This run uses the ASAP7 PDK with modified .lib files. The gates' delay, capacitance and power values were changed, so the results differ from those of the original ASAP7. The other PDK files (.lef, .gds, wire RC) are unchanged.

===== src/rtl/sprite_rom_arbiter_if.sv =====
// Bundle between the sprite engines / sprite ROM and the sprite ROM arbiter.
// Requester operands are packed per requester: slot i sits at [i*W +: W].
interface sprite_rom_arbiter_if #(
  parameter int NUM_REQ = 4,
  parameter int ADDR_W  = 16,
  parameter int PIX_W   = 5
);
  localparam int ID_W = $clog2(NUM_REQ);

  logic                             frame_start;
  logic [NUM_REQ-1:0]               req;
  logic [NUM_REQ-1:0][ADDR_W-1:0]   req_base;
  logic [NUM_REQ-1:0][4:0]          req_x;
  logic [NUM_REQ-1:0][5:0]          req_y;
  logic [NUM_REQ-1:0]               gnt;
  logic                             rom_rd;
  logic [ADDR_W-1:0]                rom_addr;
  logic [PIX_W-1:0]                 rom_data;
  logic                             rsp_valid;
  logic [ID_W-1:0]                  rsp_id;
  logic [PIX_W-1:0]                 rsp_pixel;

  modport master (
    output frame_start, req, req_base, req_x, req_y, rom_data,
    input  gnt, rom_rd, rom_addr, rsp_valid, rsp_id, rsp_pixel
  );

  modport slave (
    input  frame_start, req, req_base, req_x, req_y, rom_data,
    output gnt, rom_rd, rom_addr, rsp_valid, rsp_id, rsp_pixel
  );
endinterface


===== src/rtl/sprite_rom_arbiter.sv =====
// Round-robin share of one sprite-ROM read port; returns the pixel tagged with
// the requester id ROM_LAT+2 cycles after the grant.

// Per-requester address generation and bounds check.
module sprite_rom_arbiter_lane #(
  parameter int ADDR_W = 16,
  parameter int SPR_W  = 24,
  parameter int SPR_H  = 45
) (
  input  logic [ADDR_W-1:0] base,
  input  logic [4:0]        x,
  input  logic [5:0]        y,
  output logic [ADDR_W-1:0] addr,
  output logic              oob
);
  logic [ADDR_W-1:0] rowOff;

  generate
    if (SPR_W == 24) begin : gShiftAdd
      assign rowOff = (ADDR_W'(y) << 4) + (ADDR_W'(y) << 3);
    end else begin : gMul
      assign rowOff = ADDR_W'(y) * ADDR_W'(SPR_W);
    end
  endgenerate

  // Sum wraps naturally in ADDR_W bits.
  assign addr = base + rowOff + ADDR_W'(x);
  assign oob  = (int'(x) >= SPR_W) || (int'(y) >= SPR_H);
endmodule

module sprite_rom_arbiter #(
  parameter int NUM_REQ = 4,
  parameter int ADDR_W  = 16,
  parameter int PIX_W   = 5,
  parameter int SPR_W   = 24,
  parameter int SPR_H   = 45,
  parameter int ROM_LAT = 1
) (
  input  logic                  Clk,
  input  logic                  Reset_n,
  sprite_rom_arbiter_if.slave   bus
);
  localparam int ID_W = $clog2(NUM_REQ);

  typedef struct packed {
    logic [ID_W-1:0] id;
    logic            oob;
  } tag_t;

  logic [NUM_REQ-1:0][ADDR_W-1:0] laneAddr;
  logic [NUM_REQ-1:0]             laneOob;

  generate
    for (genvar g = 0; g < NUM_REQ; g++) begin : gLane
      sprite_rom_arbiter_lane #(
        .ADDR_W (ADDR_W),
        .SPR_W  (SPR_W),
        .SPR_H  (SPR_H)
      ) uLane (
        .base (bus.req_base[g]),
        .x    (bus.req_x[g]),
        .y    (bus.req_y[g]),
        .addr (laneAddr[g]),
        .oob  (laneOob[g])
      );
    end
  endgenerate

  logic [ID_W-1:0]    ptr;
  logic [ID_W-1:0]    gntId;
  logic [ID_W-1:0]    nextPtr;
  logic               gntAny;
  logic [NUM_REQ-1:0] gntVec;

  // Scan upward from ptr with wrap; first requester found wins.
  always_comb begin
    int idx;
    idx    = 0;
    gntAny = 1'b0;
    gntId  = '0;
    gntVec = '0;
    for (int off = 0; off < NUM_REQ; off++) begin
      idx = int'(ptr) + off;
      if (idx >= NUM_REQ) idx = idx - NUM_REQ;
      if (!gntAny && bus.req[ID_W'(idx)]) begin
        gntAny = 1'b1;
        gntId  = ID_W'(idx);
      end
    end
    if (gntAny) gntVec[gntId] = 1'b1;
  end

  assign nextPtr = (int'(gntId) == NUM_REQ - 1) ? '0 : gntId + 1'b1;
  assign bus.gnt = gntVec;

  logic [ROM_LAT:0] vldPipe;
  tag_t [ROM_LAT:0] tagPipe;

  always_ff @(posedge Clk or negedge Reset_n) begin
    if (!Reset_n) begin
      ptr           <= '0;
      bus.rom_rd    <= 1'b0;
      bus.rom_addr  <= '0;
      vldPipe       <= '0;
      tagPipe       <= '0;
      bus.rsp_valid <= 1'b0;
      bus.rsp_id    <= '0;
      bus.rsp_pixel <= '0;
    end else begin
      if (bus.frame_start)  ptr <= '0;
      else if (gntAny)      ptr <= nextPtr;

      // Out-of-bounds grants still take a pipeline slot but never touch the ROM.
      bus.rom_rd <= gntAny && !laneOob[gntId];
      if (gntAny) bus.rom_addr <= laneAddr[gntId];

      vldPipe[0]    <= gntAny;
      tagPipe[0].id  <= gntId;
      tagPipe[0].oob <= laneOob[gntId];
      for (int i = 1; i <= ROM_LAT; i++) begin
        vldPipe[i] <= vldPipe[i-1];
        tagPipe[i] <= tagPipe[i-1];
      end

      // Stage ROM_LAT lines up with rom_data; pixel holds between responses.
      bus.rsp_valid <= vldPipe[ROM_LAT];
      if (vldPipe[ROM_LAT]) begin
        bus.rsp_id    <= tagPipe[ROM_LAT].id;
        bus.rsp_pixel <= tagPipe[ROM_LAT].oob ? '0 : bus.rom_data;
      end
    end
  end
endmodule


===== src/flat_wrapper.sv =====
// flat-port wrapper written by rule: the top's interface ports become plain ports
module sprite_rom_arbiter_flat 
#(
  parameter int NUM_REQ = 4,
  parameter int ADDR_W  = 16,
  parameter int PIX_W   = 5,
  parameter int SPR_W   = 24,
  parameter int SPR_H   = 45,
  parameter int ROM_LAT = 1
)
  (Clk, Reset_n, bus_frame_start, bus_req, bus_req_base, bus_req_x, bus_req_y, bus_rom_data, bus_gnt, bus_rom_rd, bus_rom_addr, bus_rsp_valid, bus_rsp_id, bus_rsp_pixel);
  sprite_rom_arbiter_if #(.NUM_REQ(NUM_REQ), .ADDR_W(ADDR_W), .PIX_W(PIX_W)) bus_i ();
  input  logic Clk;
  input  logic Reset_n;
  input wire logic [$bits(bus_i.frame_start)-1:0] bus_frame_start;
  input wire logic [$bits(bus_i.req)-1:0] bus_req;
  input wire logic [$bits(bus_i.req_base)-1:0] bus_req_base;
  input wire logic [$bits(bus_i.req_x)-1:0] bus_req_x;
  input wire logic [$bits(bus_i.req_y)-1:0] bus_req_y;
  input wire logic [$bits(bus_i.rom_data)-1:0] bus_rom_data;
  output wire logic [$bits(bus_i.gnt)-1:0] bus_gnt;
  output wire logic [$bits(bus_i.rom_rd)-1:0] bus_rom_rd;
  output wire logic [$bits(bus_i.rom_addr)-1:0] bus_rom_addr;
  output wire logic [$bits(bus_i.rsp_valid)-1:0] bus_rsp_valid;
  output wire logic [$bits(bus_i.rsp_id)-1:0] bus_rsp_id;
  output wire logic [$bits(bus_i.rsp_pixel)-1:0] bus_rsp_pixel;
  assign bus_i.frame_start = bus_frame_start;
  assign bus_i.req = bus_req;
  assign bus_i.req_base = bus_req_base;
  assign bus_i.req_x = bus_req_x;
  assign bus_i.req_y = bus_req_y;
  assign bus_i.rom_data = bus_rom_data;
  assign bus_gnt = bus_i.gnt;
  assign bus_rom_rd = bus_i.rom_rd;
  assign bus_rom_addr = bus_i.rom_addr;
  assign bus_rsp_valid = bus_i.rsp_valid;
  assign bus_rsp_id = bus_i.rsp_id;
  assign bus_rsp_pixel = bus_i.rsp_pixel;
  sprite_rom_arbiter #(.NUM_REQ(NUM_REQ), .ADDR_W(ADDR_W), .PIX_W(PIX_W), .SPR_W(SPR_W), .SPR_H(SPR_H), .ROM_LAT(ROM_LAT)) u_core (.Clk(Clk), .Reset_n(Reset_n), .bus(bus_i));
endmodule

===== config.mk =====
export PLATFORM = asap7
export DESIGN_NAME = sprite_rom_arbiter_flat
export DESIGN_NICKNAME = d
export VERILOG_FILES = /design/src/rtl/sprite_rom_arbiter_if.sv /design/src/rtl/sprite_rom_arbiter.sv /design/src/flat_wrapper.sv
export SDC_FILE = /design/constraint.sdc
export NUM_CORES = 1
export LEC_CHECK = 0
export ABC_AREA = 1
export BUFFER_PORTS_ARGS = -buffer_cell BUFx2_ASAP7_75t_R
export CAP_MARGIN = 20
export CORE_ASPECT_RATIO = 0.7
export CORE_UTILIZATION = 60
export CORNER = TC
export CTS_CLUSTER_DIAMETER = 40
export DETAILED_ROUTE_END_ITERATION = 8
export PLACE_DENSITY = 0.86
export SLEW_MARGIN = 20
export SYNTH_ARGS = -nofsm -noshare
export SYNTH_HDL_FRONTEND = slang
export SYNTH_HIERARCHICAL = 1
export SYNTH_MINIMUM_KEEP_SIZE = 0
export SYNTH_SLANG_ARGS = --single-unit
export TC_NLDM_LIB_FILES = /design/modified/asap7sc7p5t_AO_RVT_TT_nldm_211120.lib /design/modified/asap7sc7p5t_INVBUF_RVT_TT_nldm_220122.lib /design/modified/asap7sc7p5t_OA_RVT_TT_nldm_211120.lib /design/modified/asap7sc7p5t_SIMPLE_RVT_TT_nldm_211120.lib /design/modified/asap7sc7p5t_SEQ_RVT_TT_nldm_220123.lib

===== constraint.sdc =====
# times in ps, capacitances in fF
create_clock -name Clk -period 1110 [get_ports Clk]
set_input_delay 0 -clock Clk [delete_from_list [all_inputs] [get_ports Clk]]
set_output_delay 0 -clock Clk [all_outputs]
set_load 3 [all_outputs]

===== asap7_excerpts/config.mk =====
# Some lines of asap7/config.mk
# A value set with ?= is a default, which the design's own settings replace.
export DONT_USE_CELLS          = *x1p*_ASAP7* *xp*_ASAP7*
export DONT_USE_CELLS          += SDF* ICG*
export MIN_ROUTING_LAYER       ?= M2
export MIN_CLK_ROUTING_LAYER   ?= M4
export MAX_ROUTING_LAYER       ?= M7

===== asap7_excerpts/tech.lef =====
# Some lines of asap7/lef/asap7_tech_1x_201209.lef
LAYER M1
  TYPE ROUTING ;
  DIRECTION VERTICAL ;
  PITCH 0.036 ;
  WIDTH 0.018 ;
END M1
LAYER M2
  TYPE ROUTING ;
  DIRECTION HORIZONTAL ;
  WIDTH 0.018 ;
  PITCH 0.045 0.036 ;
END M2
LAYER M3
  TYPE ROUTING ;
  DIRECTION VERTICAL ;
  PITCH 0.036 ;
  WIDTH 0.018 ;
END M3
LAYER M4
  TYPE ROUTING ;
  DIRECTION HORIZONTAL ;
  PITCH 0.048 ;
  WIDTH 0.024 ;
END M4
LAYER M5
  TYPE ROUTING ;
  DIRECTION VERTICAL ;
  PITCH 0.048 ;
  WIDTH 0.024 ;
END M5
LAYER M6
  TYPE ROUTING ;
  DIRECTION HORIZONTAL ;
  PITCH 0.064 ;
  WIDTH 0.032 ;
END M6
LAYER M7
  TYPE ROUTING ;
  DIRECTION VERTICAL ;
  PITCH 0.064 ;
  WIDTH 0.032 ;
  TYPE ROUTING ;
  DIRECTION VERTICAL ;
END M7
# Some lines of asap7/lef/asap7sc7p5t_28_R_1x_220121a.lef
SITE asap7sc7p5t
  CLASS CORE ;
  SIZE 0.054 BY 0.270 ;
END asap7sc7p5t

===== asap7_excerpts/setRC.tcl =====
# Some lines of asap7/setRC.tcl
# kohm/um and fF/um, for estimates until the routed wires are extracted.
set_layer_rc -layer M2 -resistance 4.62311E-02 -capacitance 1.84542E-01
set_layer_rc -layer M3 -resistance 3.63251E-02 -capacitance 1.53955E-01
set_layer_rc -layer M4 -resistance 2.03083E-02 -capacitance 1.89434E-01
set_layer_rc -layer M5 -resistance 1.93005E-02 -capacitance 1.71593E-01
set_layer_rc -layer M6 -resistance 1.18619E-02 -capacitance 1.76146E-01
set_layer_rc -layer M7 -resistance 1.25311E-02 -capacitance 1.47030E-01
set_wire_rc -signal -resistance 3.23151E-02 -capacitance 1.73323E-01
set_wire_rc -clock -resistance 5.13971E-02 -capacitance 1.44549E-01

===== asap7_excerpts/modified/cells.lib =====
/* Modified .lib (not the original ASAP7 values) */
/* An excerpt, not the whole library; the values are the modified ones that the flow read. Cells:
   for some kinds of gate, the type with the most total area after synthesis of run 1. It also
   covers part of the worst setup path after synthesis of run 1. Delay tables are given for some
   arcs of that path, cut to the rows and columns near its slews and loads. Of an arc's conditions,
   only those that set its delay on the path are kept. The other tables are samples, cut to their
   first index points. Units and nominal conditions, the same in each file, are given once.
   Everything else is left out. */
/* /design/modified/asap7sc7p5t_AO_RVT_TT_nldm_211120.lib (modified) */
library (asap7sc7p5t_AO_RVT_TT_nldm_211120) {
  delay_model : table_lookup;
  capacitive_load_unit (1,ff);
  leakage_power_unit : "1pW";
  time_unit : "1ps";
  voltage_unit : "1V";
  nom_voltage : 0.7;
  lu_table_template (delay_template_7x7_x1) {
    variable_1 : input_net_transition;
    variable_2 : total_output_net_capacitance;
  }
  power_lut_template (power_template_7x7_x1) {
    variable_1 : input_transition_time;
    variable_2 : total_output_net_capacitance;
  }
  cell (AOI21x1_ASAP7_75t_R) {
    area : 0.11664;
    leakage_power () {
      value : 115.533;
    }
    pin (Y) {
      direction : output;
      function : "(!A1 * !B) + (!A2 * !B)";
      timing () {
        related_pin : "B";
        timing_sense : negative_unate;
        timing_type : combinational;
        when : "(A1 * !A2)";
        cell_rise (delay_template_7x7_x1) {
          index_1 ("40, 80");
          index_2 ("2.88, 5.76");
          values ( \
            "30.6886, 42.3356", \
            "40.3283, 55.2293" \
          );
        }
      }
      internal_power () {
        related_pin : "B";
        when : "(!A1 * !A2)";
        rise_power (power_template_7x7_x1) {
          index_1 ("5, 10, 20");
          index_2 ("0.36, 0.72");
          values ( \
            "0.225755, 0.229268", \
            "0.220642, 0.225011", \
            "0.220409, 0.220354" \
          );
        }
      }
    }
    pin (A1) {
      direction : input;
      capacitance : 1.65765;
    }
    pin (A2) {
      direction : input;
      capacitance : 1.4353;
    }
    pin (B) {
      direction : input;
      capacitance : 1.69021;
    }
  }
}
/* /design/modified/asap7sc7p5t_INVBUF_RVT_TT_nldm_220122.lib (modified) */
library (asap7sc7p5t_INVBUF_RVT_TT_nldm_211120) {
  lu_table_template (delay_template_7x7_x1) {
    variable_1 : input_net_transition;
    variable_2 : total_output_net_capacitance;
  }
  cell (BUFx2_ASAP7_75t_R) {
    area : 0.0729;
    leakage_power () {
      value : 136.426;
    }
    pin (Y) {
      direction : output;
      function : "A";
      timing () {
        related_pin : "A";
        timing_sense : positive_unate;
        timing_type : combinational;
        cell_rise (delay_template_7x7_x1) {
          index_1 ("5, 10");
          index_2 ("1.44, 2.88");
          values ( \
            "21.5953, 25.8233", \
            "23.8621, 28.0014" \
          );
        }
      }
    }
    pin (A) {
      direction : input;
      capacitance : 0.609078;
    }
  }
  cell (INVx1_ASAP7_75t_R) {
    area : 0.04374;
    leakage_power () {
      value : 34.788;
    }
    pin (Y) {
      direction : output;
      function : "!A";
      timing () {
        related_pin : "A";
        timing_sense : negative_unate;
        timing_type : combinational;
        cell_fall (delay_template_7x7_x1) {
          index_1 ("5, 10, 20");
          index_2 ("0.72, 1.44, 2.88, 5.76, 11.52");
          values ( \
            "5.88508, 8.2283, 12.8165, 21.9752, 40.3197", \
            "7.55876, 9.95641, 14.5401, 23.6662, 41.9058", \
            "9.90398, 13.1068, 18.0337, 27.1431, 45.471" \
          );
        }
      }
    }
    pin (A) {
      direction : input;
      capacitance : 0.750113;
    }
  }
}
/* /design/modified/asap7sc7p5t_OA_RVT_TT_nldm_211120.lib (modified) */
library (asap7sc7p5t_OA_RVT_TT_nldm_211120) {
  lu_table_template (delay_template_7x7_x1) {
    variable_1 : input_net_transition;
    variable_2 : total_output_net_capacitance;
  }
  cell (OAI21x1_ASAP7_75t_R) {
    area : 0.11664;
    leakage_power () {
      value : 85.4519;
    }
    pin (Y) {
      direction : output;
      function : "(!A1 * !A2) + (!B)";
      timing () {
        related_pin : "A1";
        timing_sense : negative_unate;
        timing_type : combinational;
        cell_rise (delay_template_7x7_x1) {
          index_1 ("5, 10");
          index_2 ("0.72, 1.44, 2.88");
          values ( \
            "14.2576, 18.1903, 25.9953", \
            "16.3511, 20.3233, 28.1775" \
          );
        }
      }
    }
    pin (A1) {
      direction : input;
      capacitance : 1.41275;
    }
    pin (A2) {
      direction : input;
      capacitance : 1.20967;
    }
    pin (B) {
      direction : input;
      capacitance : 1.58838;
    }
  }
}
/* /design/modified/asap7sc7p5t_SIMPLE_RVT_TT_nldm_211120.lib (modified) */
library (asap7sc7p5t_SIMPLE_RVT_TT_nldm_211120) {
  lu_table_template (delay_template_7x7_x1) {
    variable_1 : input_net_transition;
    variable_2 : total_output_net_capacitance;
  }
  power_lut_template (power_template_7x7_x1) {
    variable_1 : input_transition_time;
    variable_2 : total_output_net_capacitance;
  }
  cell (AND2x2_ASAP7_75t_R) {
    area : 0.08748;
    leakage_power () {
      value : 115.335;
    }
    pin (Y) {
      direction : output;
      function : "(A * B)";
      timing () {
        related_pin : "A";
        timing_sense : positive_unate;
        timing_type : combinational;
        cell_rise (delay_template_7x7_x1) {
          index_1 ("5, 10");
          index_2 ("1.44, 2.88, 5.76");
          values ( \
            "20.014, 23.7046, 30.1166", \
            "21.2616, 24.941, 31.3777" \
          );
        }
      }
    }
    pin (A) {
      direction : input;
      capacitance : 0.676656;
    }
    pin (B) {
      direction : input;
      capacitance : 0.736851;
    }
  }
  cell (FAx1_ASAP7_75t_R) {
    area : 0.20412;
    leakage_power () {
      value : 108.216;
    }
    pin (CON) {
      direction : output;
      function : "(!A * !B) + (!A * !CI) + (!B * !CI)";
      timing () {
        related_pin : "B";
        timing_sense : negative_unate;
        timing_type : combinational;
        when : "(!A * CI)";
        cell_rise (delay_template_7x7_x1) {
          index_1 ("20, 40, 80");
          index_2 ("1.44, 2.88");
          values ( \
            "27.6418, 37.8122", \
            "33.2761, 43.4479", \
            "43.4195, 55.3309" \
          );
        }
      }
    }
    pin (SN) {
      direction : output;
      function : "(A * B * !CI) + (A * !B * CI) + (!A * B * CI) + (!A * !B * !CI)";
      timing () {
        related_pin : "CI";
        timing_sense : non_unate;
        timing_type : combinational;
        cell_fall (delay_template_7x7_x1) {
          index_1 ("20, 40, 80");
          index_2 ("1.44, 2.88, 5.76, 11.52");
          values ( \
            "48.6811, 73.2017, 121.076, 216.776", \
            "54.2506, 78.7399, 126.453, 222.018", \
            "64.5535, 90.0787, 137.718, 233.37" \
          );
        }
      }
    }
    pin (A) {
      direction : input;
      capacitance : 2.15581;
    }
    pin (B) {
      direction : input;
      capacitance : 2.35612;
    }
    pin (CI) {
      direction : input;
      capacitance : 1.76346;
    }
  }
  cell (NAND2x1_ASAP7_75t_R) {
    area : 0.08748;
    leakage_power () {
      value : 43.793;
    }
    pin (Y) {
      direction : output;
      function : "(!A) + (!B)";
      timing () {
        related_pin : "A";
        timing_sense : negative_unate;
        timing_type : combinational;
        cell_rise (delay_template_7x7_x1) {
          index_1 ("5, 10, 20");
          index_2 ("0.72, 1.44");
          values ( \
            "14.8393, 19.0781", \
            "17.2923, 21.6702", \
            "22.5235, 26.8189" \
          );
        }
      }
    }
    pin (A) {
      direction : input;
      capacitance : 1.39616;
    }
    pin (B) {
      direction : input;
      capacitance : 1.39637;
    }
  }
  cell (NOR2x1_ASAP7_75t_R) {
    area : 0.08748;
    leakage_power () {
      value : 43.4933;
    }
    pin (Y) {
      direction : output;
      function : "(!A * !B)";
      timing () {
        related_pin : "B";
        timing_sense : negative_unate;
        timing_type : combinational;
        cell_fall (delay_template_7x7_x1) {
          index_1 ("20, 40");
          index_2 ("0.72, 1.44");
          values ( \
            "14.1353, 17.9493", \
            "18.4867, 23.685" \
          );
        }
      }
    }
    pin (A) {
      direction : input;
      capacitance : 1.06144;
    }
    pin (B) {
      direction : input;
      capacitance : 1.07821;
    }
  }
  cell (NOR2x2_ASAP7_75t_R) {
    area : 0.1458;
    pin (Y) {
      direction : output;
      function : "(!A * !B)";
      timing () {
        related_pin : "B";
        timing_sense : negative_unate;
        timing_type : combinational;
        cell_rise (delay_template_7x7_x1) {
          index_1 ("20, 40, 80");
          index_2 ("1.44, 2.88, 5.76");
          values ( \
            "15.0381, 19.3721, 26.3631", \
            "19.1455, 24.7998, 33.8183", \
            "24.3348, 32.103, 44.3692" \
          );
        }
      }
    }
    pin (A) {
      direction : input;
      capacitance : 2.04664;
    }
    pin (B) {
      direction : input;
      capacitance : 2.17388;
    }
  }
  cell (OR2x2_ASAP7_75t_R) {
    area : 0.08748;
    leakage_power () {
      value : 118.647;
    }
    pin (Y) {
      direction : output;
      function : "(A) + (B)";
      timing () {
        related_pin : "A";
        timing_sense : positive_unate;
        timing_type : combinational;
        cell_rise (delay_template_7x7_x1) {
          index_1 ("5, 10, 20");
          index_2 ("1.44, 2.88, 5.76");
          values ( \
            "22.615, 26.7387, 34.1155", \
            "24.7714, 28.9145, 36.2947", \
            "28.8873, 32.977, 40.3541" \
          );
        }
      }
    }
    pin (A) {
      direction : input;
      capacitance : 0.699269;
    }
    pin (B) {
      direction : input;
      capacitance : 0.718654;
    }
  }
  cell (TIEHIx1_ASAP7_75t_R) {
    area : 0.04374;
    leakage_power () {
      value : 0.552405;
    }
    pin (H) {
      direction : output;
      function : "1";
    }
  }
  cell (XNOR2x2_ASAP7_75t_R) {
    area : 0.16038;
    pin (Y) {
      direction : output;
      function : "(A * B) + (!A * !B)";
      timing () {
        related_pin : "A";
        timing_sense : negative_unate;
        timing_type : combinational;
        when : "!B";
        cell_rise (delay_template_7x7_x1) {
          index_1 ("40, 80");
          index_2 ("2.88, 5.76");
          values ( \
            "52.287, 60.1098", \
            "59.7054, 67.5293" \
          );
        }
      }
    }
    pin (A) {
      direction : input;
      capacitance : 1.51734;
    }
    pin (B) {
      direction : input;
      capacitance : 1.46694;
    }
  }
  cell (XOR2x2_ASAP7_75t_R) {
    area : 0.16038;
    leakage_power () {
      value : 234.509;
    }
    pin (Y) {
      direction : output;
      function : "(A * !B) + (!A * B)";
      internal_power () {
        related_pin : "B";
        when : "!A";
        rise_power (power_template_7x7_x1) {
          index_1 ("5, 10, 20");
          index_2 ("1.44, 2.88");
          values ( \
            "0.122797, 0.126637", \
            "0.121059, 0.125111", \
            "0.11933, 0.122939" \
          );
        }
      }
    }
    pin (A) {
      direction : input;
      capacitance : 1.43651;
    }
    pin (B) {
      direction : input;
      capacitance : 1.51637;
    }
  }
}
/* /design/modified/asap7sc7p5t_SEQ_RVT_TT_nldm_220123.lib (modified) */
library (asap7sc7p5t_SEQ_RVT_TT_nldm_220123) {
  lu_table_template (delay_template_7x7) {
    variable_1 : input_net_transition;
    variable_2 : total_output_net_capacitance;
  }
  power_lut_template (passive_power_template_7x1) {
    variable_1 : input_transition_time;
  }
  cell (DFFASRHQNx1_ASAP7_75t_R) {
    area : 0.37908;
    leakage_power () {
      value : 158.705;
    }
    pin (QN) {
      direction : output;
      function : "IQN";
      timing () {
        related_pin : "CLK";
        timing_sense : non_unate;
        timing_type : rising_edge;
        cell_rise (delay_template_7x7) {
          index_1 ("5, 10");
          index_2 ("0.72, 1.44");
          values ( \
            "53.3374, 58.7315", \
            "55.1311, 60.5234" \
          );
        }
      }
    }
    pin (CLK) {
      direction : input;
      capacitance : 0.634172;
      internal_power () {
        when : "(!D * !RESETN * !SETN * !QN)";
        rise_power (passive_power_template_7x1) {
          index_1 ("5, 10, 20");
          values ( \
            "0.245653, 0.242979, 0.23849" \
          );
        }
      }
    }
    pin (D) {
      direction : input;
      capacitance : 0.7695;
    }
    pin (RESETN) {
      direction : input;
      capacitance : 1.01351;
    }
    pin (SETN) {
      direction : input;
      capacitance : 1.47885;
    }
    ff (IQN,IQNN) {
      clear : "!SETN";
      clocked_on : "CLK";
      next_state : "!D";
      preset : "!RESETN";
    }
  }
}

The following results are with the modified .lib, not the original.
* The excerpt's cells in the synthesized netlist of run 1 *
cells by type
  cell type         count  total area (µm²)
  DFFASRHQNx1       35     13.268
  XOR2x2            65     10.425
  AOI21x1           84     9.798
  INVx1             198    8.661
  NOR2x1            75     6.561
  FAx1              32     6.532
  NOR2x2            43     6.269
  AND2x2            63     5.511
  OAI21x1           42     4.899
  XNOR2x2           21     3.368
  NAND2x1           20     1.750
  BUFx2             11     0.802
  OR2x2             4      0.350
  TIEHIx1           1      0.044
  other types (23)  245    31.260
  all cells         939    109.496

* Cell delays on the worst setup path before layout of run 1 *
OpenSTA, ideal clock, no wires.

launch
  path type = input to register
  arrival at the input port = 0.0 ps

arc by arc
  cell type  arc        edges         input transition (ps)  load (fF)  cell delay (ps)
  INVx1      A -> Y     rise -> fall  0.0                    4.51       16.3
  FAx1       B -> CON   fall -> rise  31.0                   2.25       36.5
  FAx1       CON -> SN  rise -> fall  53.5                   0.75       18.1
  INVx1      A -> Y     fall -> rise  25.1                   1.76       17.7
  FAx1       CI -> SN   rise -> fall  21.3                   2.99       75.4
  XNOR2x2    A -> Y     fall -> rise  59.6                   3.49       57.6
  NOR2x2     A -> Y     rise -> fall  29.2                   2.28       21.3
  AOI21x1    A2 -> Y    fall -> rise  22.0                   5.40       33.8
  NOR3x1     B -> Y     rise -> fall  54.5                   2.54       38.7
  AOI21x1    B -> Y     fall -> rise  40.3                   3.76       34.3
  NOR3x1     A -> Y     rise -> fall  45.1                   2.17       30.6
  NOR2x2     B -> Y     fall -> rise  31.8                   0.75       15.0
  INVx1      A -> Y     rise -> fall  17.4                   1.22       11.4
  AO211x2    B -> Y     fall -> fall  12.3                   1.66       26.6
  AOI21x1    A1 -> Y    fall -> rise  12.9                   1.08       13.4
  NOR2x1     B -> Y     rise -> fall  26.2                   1.43       19.7
  AOI21x1    A2 -> Y    fall -> rise  20.1                   0.77       14.6

at the end point
  data arrival time = 481.1 ps
  data required time = 1084.1 ps
  slack = 603.0 ps

The following results are with the modified .lib, not the original.
==> impl_metrics.json, run 1 <==
{
  "status": "finished clean",
  "drive_above_1_share_pct": 41.0,
  "ys.flop_type": "DFFASRHQNx1_ASAP7_75t_R",
  "grt_max_degree": 60,
  "sw_power_w": 0.000385,
  "grt_util_m4_pct": 3.28,
  "grt.m2_usage_pct": 26.0,
  "core.rowCount": 41,
  "clk_latency_ps": 75,
  "worst_slew_margin_rel_pct": 23.3,
  "clock_tree.buffer_depth": 2,
  "p_int_w": 0.000242,
  "avgRoutedWirePerCell_um": 1.67,
  "fin_crit_ps": 678,
  "first_global_vias": 7508,
  "vdd.ir_drop.worst_uv": 4190,
  "syn-instance-count": 939,
  "die_area_um2": 241,
  "first_pass_iters": 4,
  "drt_iter0_drcs": 152,
  "post_cts_resized": 0,
  "die_w_um": 18.1,
  "sequentialPowerShare_pct": 11.8,
  "maxClockFrequency_ghz": 1.47,
  "setup-violations-final": 0,
  "floorplan.initialDensity_pct": 61.5,
  "post_cts.repair.setup_buffers": 0,
  "num-nets-final": 1284,
  "rsz_0062_raised_after_global_routing": "false",
  "drt.antenna.violating_nets": 0,
  "synth-seq-cells": 35,
  "numClockSinks": 35,
  "layout.filler_cells": 884,
  "m3_usage_grt_pct": 18.7,
  "chipHeight_um": 13.3,
  "power.switching_fraction_pct": 61.4,
  "gp_congestion": 0.604,
  "worstSetupEndpointType": "output pin",
  "grt.busiest_layer": "M2",
  "buffer_ports.inserted": 148,
  "hold_viol_final": 0,
  "globalRouteTotalUtil_pct": 10.2,
  "power.density_cell_area_mw_per_mm2": 5000,
  "synth-seq-area-share_pct": 12.1,
  "flow.area_growth_from_synthesis_pct": 14.4,
  "power_frac_comb_pct": 84.0,
  "critical_path_peak_fanout": 29,
  "detail_route.wirelength_um": 2020,
  "startpoint_type": "register",
  "hold_path.class": "in -> reg",
  "worstSetupPathType": "reg -> out",
  "area_used_by_sequential_logic_in_the_layout_um2": 13.3,
  "maxSlewViolCount": 0,
  "async_reset_ff_share_pct": 100,
  "post_synth.cell_area_avg_um2": 0.117,
  "dpl.cell_count": 1182,
  "detailroute.via_count": 8030,
  "pin_count": 149,
  "grt_first_pass_wirelength_um": 3360,
  "antenna_cells_inserted": 0,
  "post_synth_num_cell_types": 37,
  "globalRouteOverflowTotal": 0,
  "netlist_area_pre_place_um2": 109,
  "cts-htree-levels": 2,
  "core_region_area_um2": 178,
  "inserted_clock_buffers": 5,
  "cts_tree": "done",
  "transition_time_at_the_pin_with_the_least_slew_margin_ps": 245,
  "root_buffer": "BUFx4_ASAP7_75t_R",
  "crit_arrival_ps": 678,
  "dp_hpwl_um": 1790,
  "fin_crit_sh_pct": 61.1,
  "finalSetupTns_ps": 0,
  "static-leakage-power_nw": 69.9,
  "maxCapViolations": 0,
  "detail_route.vias_per_cell": 6.61,
  "post_cts_hold_buffer_count": 18,
  "cts.clk_slew.worst_paths_ps": 33,
  "multi_input_combinational_cell_area_um2": 84.3,
  "skew_ps": 4.54,
  "final_cells": 1215,
  "ys_warn_count": 37,
  "power_frac_clock_pct": 4.1,
  "detail_route.drc_violations": 0,
  "cp.required_ps": 1110
}
[cells in the final DEF, fill, tap and decap left out, drive strengths merged]
| master | count |
|---|---|
| AND3 | 46 |
| INV | 209 |
| AO21 | 46 |
| DFFASRHQN | 35 |
| AO211 | 29 |
| BUF | 184 |
| OR2 | 4 |
| OAI21 | 42 |
| XNOR2 | 21 |
| TIEHI | 35 |
| OR3 | 4 |
| AND2 | 75 |
| AO32 | 4 |
| AO221 | 4 |
| NOR3 | 18 |
| NOR2 | 118 |
| AOI22 | 4 |
| MAJ | 8 |
| XOR2 | 81 |
| NAND2 | 24 |
| AOI21 | 84 |
| OA21 | 12 |
| AND4 | 12 |
| FA | 32 |
| AO22 | 2 |
[Yosys cell counts, types with 8 or more instances]
| library cell | count | area (um^2) |
|---|---|---|
| AND2x2_ASAP7_75t_R | 63 | 5.51 |
| AND2x4_ASAP7_75t_R | 12 | 1.75 |
| AND3x1_ASAP7_75t_R | 46 | 4.02 |
| AND4x1_ASAP7_75t_R | 8 | 0.816 |
| AO211x2_ASAP7_75t_R | 29 | 6.77 |
| AO21x1_ASAP7_75t_R | 46 | 4.02 |
| AOI21x1_ASAP7_75t_R | 84 | 9.80 |
| BUFx2_ASAP7_75t_R | 11 | 0.802 |
| DFFASRHQNx1_ASAP7_75t_R | 35 | 13.3 |
| FAx1_ASAP7_75t_R | 32 | 6.53 |
| INVx1_ASAP7_75t_R | 198 | 8.66 |
| INVx3_ASAP7_75t_R | 9 | 0.656 |
| MAJx2_ASAP7_75t_R | 8 | 1.05 |
| NAND2x1_ASAP7_75t_R | 20 | 1.75 |
| NOR2x1_ASAP7_75t_R | 75 | 6.56 |
| NOR2x2_ASAP7_75t_R | 43 | 6.27 |
| NOR3x1_ASAP7_75t_R | 17 | 2.73 |
| OA21x2_ASAP7_75t_R | 12 | 1.22 |
| OAI21x1_ASAP7_75t_R | 42 | 4.90 |
| XNOR2x2_ASAP7_75t_R | 21 | 3.37 |
| XOR2x1_ASAP7_75t_R | 16 | 2.80 |
| XOR2x2_ASAP7_75t_R | 65 | 10.4 |
[worst paths after layout]
path,startpoint,to,slack [ps],depth (start not counted)
worst max-delay path,u_core/ptr[0]$_DFFE_PN0P_,bus_gnt[2],432,11
worst min-delay path,bus_req_base[13],u_core/bus.rom_addr[13]$_DFFE_PN0P_,4,6
worst max register to register,u_core/ptr[0]$_DFFE_PN0P_,u_core/tagPipe[0]$_DFF_PN0_,483,13
worst min register to register,u_core/vldPipe[0]$_DFF_PN0_,u_core/vldPipe[1]$_DFF_PN0_,50,1
max in group asynchronous,Reset_n,u_core/ptr[0]$_DFFE_PN0P_,1028,6
min in group asynchronous,Reset_n,u_core/bus.rsp_pixel[2]$_DFFE_PN0P_,8,5
[per-layer routing]
metal  routed length (um)  share of wire (%)  vias to the layer above
M7                      0                  0                        -
M6                      0                  0                        0
M5                     81                4.0                        0
M4                    267                 13                       89
M3                    908                 45                      506
M2                    767                 38                     4217
M1                      -                  -                     3218
[power by group through the flow]
stage / logic, W / clock network (W) / registers [W]
floorplan: 0.000469 / 0 / 0.0000693
global placement: 0.000513 / 0 / 0.0000746
detailed placement: 0.000520 / 0 / 0.0000750
CTS: 0.000521 / 0.0000257 / 0.0000738
global route: 0.000547 / 0.0000267 / 0.0000749
finish: 0.000527 / 0.0000260 / 0.0000741
[layout make-up]
| cell class | count | share of cell area, % |
|---|---|---|
| Timing Repair Buffer | 177 | 10.8 |
| Sequential cell | 35 | 10.6 |
| Tap cell | 82 | 1.91 |
| Multi-Input combinational cell | 670 | 67.3 |
| Tie cell | 35 | 1.22 |
| Clock buffer | 7 | 0.640 |
| Clock inverter | 1 | 0.0698 |
| Inverter | 208 | 7.51 |
[metrics by stage]
stage          power (W)  util, %  instance area (um^2)  worst slack [ps]  hold WS, ps
6_report        0.000627     70.3                   125               432         3.91
5_1_grt         0.000648     70.3                   125               417         6.13
4_1_cts         0.000621     69.8                   124               433        0.525
3_5_place_dp    0.000595     68.5                   122               458         43.2
3_3_place_gp    0.000588     68.5                   122               474         42.7
2_1_floorplan   0.000538        -                   111               603        -22.0
[state kept, by name, indices dropped and copies added, names as in the netlist]
name	flops
u_core/bus.rom_addr	16
u_core/bus.rom_rd	1
u_core/bus.rsp_id	2
u_core/bus.rsp_pixel	5
u_core/bus.rsp_valid	1
u_core/ptr	2
u_core/tagPipe	6
u_core/vldPipe	2
[worst max-delay path, cell delays in order (launching register included)]
cell and delay, ps:
DFFASRHQNx1_ASAP7_75t_R 118, NOR2x1_ASAP7_75t_R 51, NOR2x1_ASAP7_75t_R 31, AND2x2_ASAP7_75t_R 68
INVx1_ASAP7_75t_R 37, NOR2x2_ASAP7_75t_R 26, AND2x2_ASAP7_75t_R 28, NOR2x1_ASAP7_75t_R 13
BUFx3_ASAP7_75t_R 77, NOR2x2_ASAP7_75t_R 63, NOR2x1_ASAP7_75t_R 39, BUFx2_ASAP7_75t_R 43
[kinds of logic (layout without fill, tap and decap cells)]
family / after synthesis / count (layout) / synth area share [%]
AO/OA/AOI/OAI: 227 / 227 / 26.2
XOR/XNOR: 102 / 102 / 15.2
adder cells (fa/ha/maj): 40 / 40 / 6.92
buffers and inverters: 233 / 393 / 10.9
flip-flops: 35 / 35 / 12.1
other: 1 / 35 / 0.0399
AND/OR/NAND/NOR: 301 / 301 / 28.7
Note: power is estimated with default switching activity, not from simulation.
==> inputs of run 2 (changes only) <==
ABC_AREA = 0   (was 1)
CORE_UTILIZATION = 58   (was 60)
PLACE_DENSITY = 0.84   (was 0.86)
clock period = 630 ps   (was 1110 ps; I/O delays follow)
The following results are with the modified .lib, not the original.
==> impl_metrics.json, run 2 <==
{
  "status": "finished clean",
  "ys_warn_count": 37,
  "root_buffer": "BUFx4_ASAP7_75t_R",
  "ys_top_cells_by_count": "INVx1_ASAP7_75t_R (105), XOR2x2_ASAP7_75t_R (64), AND3x1_ASAP7_75t_R (55), XNOR2x2_ASAP7_75t_R (44), AO21x1_ASAP7_75t_R (40)",
  "worst_slew_margin_rel_pct": 39.5,
  "grt_max_degree": 25,
  "worstSetupPathType": "in -> reg",
  "post_cts_resized": 0,
  "globalRouteOverflowTotal": 0,
  "synth.area.top_cells": "DFFASRHQNx1_ASAP7_75t_R (14%), XOR2x2_ASAP7_75t_R (11%), XNOR2x2_ASAP7_75t_R (7.5%)",
  "m4_length_um": 309,
  "pin_count": 149,
  "dp_hpwl_um": 1660,
  "first_pass_iters": 4,
  "power_frac_clock_pct": 8.7,
  "skew_ps": 5.21,
  "gp_congestion": 0.589,
  "floorplan.initialDensity_pct": 58.9,
  "layout.filler_cells": 899,
  "detail_route.vias_per_cell": 7.46,
  "timing.critical_path.from": "bus_req_y[8]",
  "power.density_cell_area_mw_per_mm2": 4620,
  "syn-instance-count": 739,
  "drt_iter0_drcs": 174,
  "crit_arrival_ps": 622,
  "fin_crit_ps": 552,
  "worstRegToRegCells": 6,
  "most-common-layout-cells": "BUFx2_ASAP7_75t_R (167), INVx1_ASAP7_75t_R (105), XOR2x2_ASAP7_75t_R (64), AND3x1_ASAP7_75t_R (55), XNOR2x2_ASAP7_75t_R (44)",
  "core.rowCount": 39,
  "flow.area_growth_from_synthesis_pct": 13.8,
  "route.layer.m2.wl_um": 755,
  "drt.antenna.violating_nets": 0,
  "synthMostInstantiatedCell": "INVx1_ASAP7_75t_R",
  "finalPower_w": 0.000495,
  "buffer_ports.inserted": 148,
  "area_used_by_sequential_logic_in_the_layout_um2": 13.3,
  "cts_tree": "done",
  "end_point_of_the_critical_path": "u_core/bus.rom_addr[13]$_DFFE_PN0P_",
  "clk_latency_ps": 76,
  "antenna_cells_inserted": 0,
  "clock_tree.buffer_depth": 2,
  "origin_of_the_critical_flop_to_flop_path": "u_core/ptr[0]$_DFFE_PN0P_",
  "num-nets-final": 1075,
  "setup-violations-final": 0,
  "hold_viol_final": 0,
  "static-leakage-power_nw": 60.2,
  "synth-xor-area-share_pct": 22.1,
  "ys.flop_type": "DFFASRHQNx1_ASAP7_75t_R",
  "numClockSinks": 35,
  "vdd.ir_drop.worst_uv": 1500,
  "cts.clk_slew.worst_paths_ps": 35,
  "drive_above_1_share_pct": 53.2,
  "hold_path.class": "in -> reg",
  "inserted_clock_buffers": 5,
  "grt_first_pass_wirelength_um": 3240,
  "finalSetupTns_ps": 0,
  "cts-htree-levels": 2,
  "critical_path_peak_fanout": 4,
  "maxCapViolations": 0,
  "power_frac_comb_pct": 75.1,
  "post_synth.cell_area_avg_um2": 0.127,
  "chipHeight_um": 12.7,
  "startpoint_type": "primary input",
  "netlist_area_pre_place_um2": 94.2,
  "critical_path_cell_sequence": "BUFx2 -> INVx1 -> FAx1 -> OA211x2 -> OA222x2 -> OA21x2 -> MAJx2 -> AO32x2 -> NAND2x1 -> XNOR2x2 -> OA31x2 -> OA21x2 -> OA33x2",
  "largest_family_of_logic_cells_by_synthesized_area": "compound AO/OA/AOI/OAI gates",
  "critical_path.max_stage_delay_ps": 104,
  "detailroute.via_count": 7473,
  "p_int_w": 0.000242,
  "compound_gate_portion_of_the_synthesized_area_pct": 26.6,
  "crit_path_frequent_cell": "OA21x2_ASAP7_75t_R",
  "sequentialPowerShare_pct": 16.2,
  "cell_type_of_the_slowest_stage_on_the_worst_timing_path": "OA211x2_ASAP7_75t_R",
  "globalRouteTotalUtil_pct": 11.0,
  "biggestRegsByFlops": "u_core/bus.rom_addr (16), u_core/tagPipe (6), u_core/bus.rsp_pixel (5)",
  "synth-seq-area-share_pct": 14.1,
  "synth_fa_ha_area_share_pct": 10.3,
  "synthSimpleGateAreaFrac_pct": 16.2,
  "m3WireLength_um": 887,
  "reg2reg_setup_slack_ps": 164,
  "transition_time_at_the_pin_with_the_least_slew_margin_ps": 194,
  "async_reset_ff_share_pct": 100,
  "largest_reg_flops": 16,
  "maxSlewViolCount": 0,
  "worstSetupEndpointType": "register",
  "die_area_um2": 218,
  "multi_input_combinational_cell_area_um2": 70.9,
  "power.switching_fraction_pct": 51.1,
  "post-synth-top-area-cell": "DFFASRHQNx1_ASAP7_75t_R",
  "detail_route.drc_violations": 0,
  "die_w_um": 17.2,
  "detail_route.wirelength_um": 2020,
  "maxClockFrequency_ghz": 1.81,
  "synth_top_area_share_pct": 14.1,
  "cp.required_ps": 700,
  "post_synth_num_cell_types": 45,
  "r2r-end": "u_core/tagPipe[0]$_DFF_PN0_",
  "avgRoutedWirePerCell_um": 2.01,
  "fin_crit_sh_pct": 87.6,
  "rsz_0062_raised_after_global_routing": "false",
  "synth-seq-cells": 35,
  "core_region_area_um2": 160,
  "first_global_vias": 6926,
  "final_common_cell": "BUFx2_ASAP7_75t_R",
  "sw_power_w": 0.000253,
  "max_flop_register": "u_core/bus.rom_addr"
}
==> run 2: changes by cell type after synthesis, moves of 35 or more <==
cell | previous run | this run
AOI21x1_ASAP7_75t_R | 84 | 4
NOR2x2_ASAP7_75t_R | 43 | 1
OA211x2_ASAP7_75t_R | 0 | 35
NOR2x1_ASAP7_75t_R | 75 | 18
INVx1_ASAP7_75t_R | 198 | 105
AND2x2_ASAP7_75t_R | 63 | 21
==> run 2: power groups by stage <==
stage | logic, W | registers, W | clock network (W)
floorplan | 0.000313 | 0.0000798 | 0
global placement | 0.000366 | 0.0000817 | 0
detailed placement | 0.000368 | 0.0000820 | 0
CTS | 0.000371 | 0.0000801 | 0.0000432
global route | 0.000388 | 0.0000809 | 0.0000454
finish | 0.000372 | 0.0000802 | 0.0000431
==> run 2: cell families (layout without fill, tap and decap cells) <==
group / Yosys count / in the layout
other cells: 1 / 35
fa+ha+maj: 56 / 56
simple gates: 166 / 166
buf+inv: 151 / 302
xor+xnor: 128 / 128
flops: 35 / 35
compound gates: 202 / 202
==> run 2: how the worst min path moves through the flow <==
stage | startpoint | end | slack, ps | cells after the start
2_1_floorplan | Reset_n | u_core/bus.rom_addr[0]$_DFFE_PN0P_ | -22 | 0
3_3_place_gp | bus_rom_data[1] | u_core/bus.rsp_pixel[1]$_DFFE_PN0P_ | 45 | 3
3_5_place_dp | bus_rom_data[1] | u_core/bus.rsp_pixel[1]$_DFFE_PN0P_ | 45 | 3
4_1_cts | bus_req_base[63] | u_core/bus.rom_addr[15]$_DFFE_PN0P_ | 0.9 | 4
5_1_grt | bus_rom_data[3] | u_core/bus.rsp_pixel[3]$_DFFE_PN0P_ | 0.5 | 5
6_report | bus_frame_start | u_core/ptr[0]$_DFFE_PN0P_ | 3 | 4
==> run 2: metal layers <==
metal	vias up	share of wire [%]	track usage (%)
M7	-	0	0
M3	603	44	19.6
M6	0	0	0
M2	3979	37	28.1
M1	2804	-	-
M5	2	3.2	1.98
M4	85	15	4.44
==> run 2: critical path: cells and delay by family <==
family | cells | cell delay (ps)
AO/OA/AOI/OAI | 7 | 366
XOR/XNOR | 1 | 51
adder cells (fa/ha/maj) | 2 | 129
buffers and inverters | 2 | 46
AND/OR/NAND/NOR | 1 | 28
==> run 2: final cells by class <==
| cell class | instances | area share, % |
|---|---|---|
| Sequential cell | 35 | 12.4 |
| Timing Repair Buffer | 182 | 12.6 |
| Multi-Input combinational cell | 552 | 66.1 |
| Inverter | 112 | 4.66 |
| Tap cell | 78 | 2.12 |
| Clock buffer | 6 | 0.571 |
| Clock inverter | 2 | 0.150 |
| Tie cell | 35 | 1.43 |
==> run 2: per-stage QoR <==
stage          std cells  setup slack, ps  hold slack (ps)  util, %  instance area, um^2
3_5_place_dp         975             4.13             44.7     65.8                  105
5_1_grt             1002             63.4            0.510     67.1                  107
4_1_cts             1001             82.6            0.911     67.1                  107
6_report            1002             78.0             2.53     67.1                  107
3_3_place_gp         975             10.0             44.7     65.8                  105
2_1_floorplan        773             52.5            -22.0        -                 95.7
==> run 2: repair_timing <==
| action | in CTS | in global routing |
|---|---|---|
| hold buffers | 18 | 1 |
| hold endpoints to repair | 43 | 1 |
| setup buffers | 0 | 0 |
==> inputs of run 3 (changes only) <==
CORE_ASPECT_RATIO = 1.75   (was 0.7)
The following results are with the modified .lib, not the original.
==> impl_metrics.json, run 3 (synthesis results as in run 2) <==
{
  "power.density_cell_area_mw_per_mm2": 4600,
  "post_cts.repair.setup_buffers": 0,
  "rsz_0062_raised_after_global_routing": "false",
  "biggestRegsByFlops": "u_core/bus.rom_addr (16), u_core/tagPipe (6), u_core/bus.rsp_pixel (5)",
  "hold_viol_final": 0,
  "skew_ps": 4.45,
  "worstSetupPathType": "in -> reg",
  "avgRoutedWirePerCell_um": 1.90,
  "sequentialPowerShare_pct": 16.0,
  "startpoint_type": "primary input",
  "dp_hpwl_um": 1710,
  "first_global_vias": 7167,
  "final_cell_area_um2": 109,
  "globalRouteOverflowTotal": 0,
  "flow.area_growth_from_synthesis_pct": 15.4,
  "worstRegToRegCells": 6,
  "fin_crit_ps": 567,
  "inserted_clock_buffers": 5,
  "gp_congestion": 0.615,
  "floorplan.initialDensity_pct": 58.9,
  "critical_path_peak_fanout": 4,
  "detailroute.via_count": 7272,
  "crit_arrival_ps": 634,
  "layout.filler_cells": 879,
  "buffer_ports.inserted": 148,
  "hold_path.class": "in -> reg",
  "setup-violations-final": 0,
  "chipHeight_um": 18.9,
  "max_flop_register": "u_core/bus.rom_addr",
  "die_area_um2": 219,
  "die_w_um": 11.6,
  "static-leakage-power_nw": 60.4,
  "vdd.ir_drop.worst_uv": 1910,
  "drt_iter0_drcs": 160,
  "detail_route.drc_violations": 0,
  "cp.required_ps": 698,
  "clk_latency_ps": 75,
  "most-common-layout-cells": "BUFx2_ASAP7_75t_R (167), INVx1_ASAP7_75t_R (105), XOR2x2_ASAP7_75t_R (64), AND3x1_ASAP7_75t_R (55), XNOR2x2_ASAP7_75t_R (44)",
  "grt_first_pass_wirelength_um": 3170,
  "numClockSinks": 35,
  "cell_area_placed_um2": 106,
  "sw_power_w": 0.000251,
  "power.switching_fraction_pct": 50.1,
  "cts-htree-levels": 2,
  "maxCapViolations": 0,
  "first_pass_iters": 4,
  "min_path_cells": 5,
  "worstSetupEndpointType": "register",
  "fin_crit_sh_pct": 89.9,
  "detail_route.vias_per_cell": 6.95,
  "globalRouteTotalUtil_pct": 10.8,
  "power_frac_clock_pct": 10.0,
  "worst_slew_margin_rel_pct": 34.9,
  "maxSlewViolCount": 0,
  "post_cts_resized": 0,
  "cts.clk_slew.worst_paths_ps": 34,
  "maxClockFrequency_ghz": 1.76,
  "cts_tree": "done",
  "post_cts_hold_buffer_count": 18,
  "transition_time_at_the_pin_with_the_least_slew_margin_ps": 208,
  "p_int_w": 0.000249,
  "core_region_area_um2": 160,
  "clock_tree.buffer_depth": 2,
  "root_buffer": "BUFx4_ASAP7_75t_R",
  "drive_above_1_share_pct": 53.1,
  "antenna_cells_inserted": 0,
  "grt_max_degree": 21,
  "pin_count": 149,
  "finalPower_w": 0.000500,
  "largest_reg_flops": 16,
  "drt.antenna.violating_nets": 0,
  "core.rowCount": 62,
  "status": "finished clean",
  "final_common_cell": "BUFx2_ASAP7_75t_R",
  "power_frac_comb_pct": 74.0,
  "detail_route.wirelength_um": 1980,
  "num-nets-final": 1073
}
[run 3: cell types whose count changed in the layout (fill, tap and decap cells not counted)]
| cell | change |
|---|---|
| INVx4_ASAP7_75t_R | -1 |
| BUFx3_ASAP7_75t_R | -2 |
| BUFx4_ASAP7_75t_R | -1 |
| BUFx16f_ASAP7_75t_R | +1 |
| BUFx6f_ASAP7_75t_R | +1 |
[run 3: area by class of cell]
type | instances | area (um^2) | share of cell area [%]
Inverter | 112 | 5.00 | 4.60
Tie cell | 35 | 1.53 | 1.41
Clock buffer | 7 | 0.977 | 0.899
Clock inverter | 1 | 0.0729 | 0.0671
Timing Repair Buffer | 180 | 13.3 | 12.3
Tap cell | 124 | 3.62 | 3.33
Multi-Input combinational cell | 552 | 70.9 | 65.2
Sequential cell | 35 | 13.3 | 12.2
[run 3: metal layers]
layer / routed length (um) / part of all wire [%] / track usage (%)
M3: 1140 / 58 / 26.3
M5: 137 / 6.9 / 4.41
M7: 0 / 0 / 0
M2: 519 / 26 / 18.3
M4: 186 / 9.4 / 2.89
M6: 0 / 0 / 0
[run 3: worst paths after layout]
kind / endpoint / slack (ps) / start
setup / recovery: u_core/bus.rom_addr[13]$_DFFE_PN0P_ / 63 / bus_req_y[20]
hold reg to reg: u_core/vldPipe[1]$_DFF_PN0_ / 47 / u_core/vldPipe[0]$_DFF_PN0_
setup reg to reg: u_core/tagPipe[0]$_DFF_PN0_ / 127 / u_core/ptr[0]$_DFFE_PN0P_
hold / removal: u_core/bus.rsp_pixel[4]$_DFFE_PN0P_ / 4 / bus_rom_data[4]
max in group asynchronous: u_core/bus.rom_addr[1]$_DFFE_PN0P_ / 490 / Reset_n
min in group asynchronous: u_core/tagPipe[3]$_DFF_PN0_ / 8 / Reset_n
[run 3: power by group through the flow]
stage | Combinational, W | Clock, W | Sequential, W
3_3_place_gp | 0.000365 | 0 | 0.0000817
4_1_cts | 0.000369 | 0.0000501 | 0.0000801
3_5_place_dp | 0.000367 | 0 | 0.0000820
6_report | 0.000370 | 0.0000499 | 0.0000802
2_1_floorplan | 0.000313 | 0 | 0.0000798
5_1_grt | 0.000384 | 0.0000521 | 0.0000809
[run 3: through the flow]
| stage | setup WS [ps] | hold slack, ps | util [%] | instances | TNS, ps |
|---|---|---|---|---|---|
| finish | 63.4 | 3.71 | 67.9 | 1046 | 0 |
| global route | 50.7 | 3.86 | 67.9 | 1046 | 0 |
| CTS | 66.9 | 1.46 | 67.9 | 1045 | 0 |
| detailed placement | -9.70 | 45.1 | 66.4 | 1019 | -9.70 |
| global placement | 0.412 | 45.2 | 66.4 | 1019 | 0 |
| floorplan | 52.5 | -22.0 | - | 773 | 0 |
[run 3: worst max-delay path, stage by stage]
cell and delay (ps):
BUFx2_ASAP7_75t_R 21, INVx1_ASAP7_75t_R 25, FAx1_ASAP7_75t_R 102, OA211x2_ASAP7_75t_R 105, OA222x2_ASAP7_75t_R 50, OA21x2_ASAP7_75t_R 39, MAJx2_ASAP7_75t_R 26, AO32x2_ASAP7_75t_R 46
NAND2x1_ASAP7_75t_R 28, XNOR2x2_ASAP7_75t_R 50, OA211x2_ASAP7_75t_R 49, OA21x2_ASAP7_75t_R 37, OA33x2_ASAP7_75t_R 52
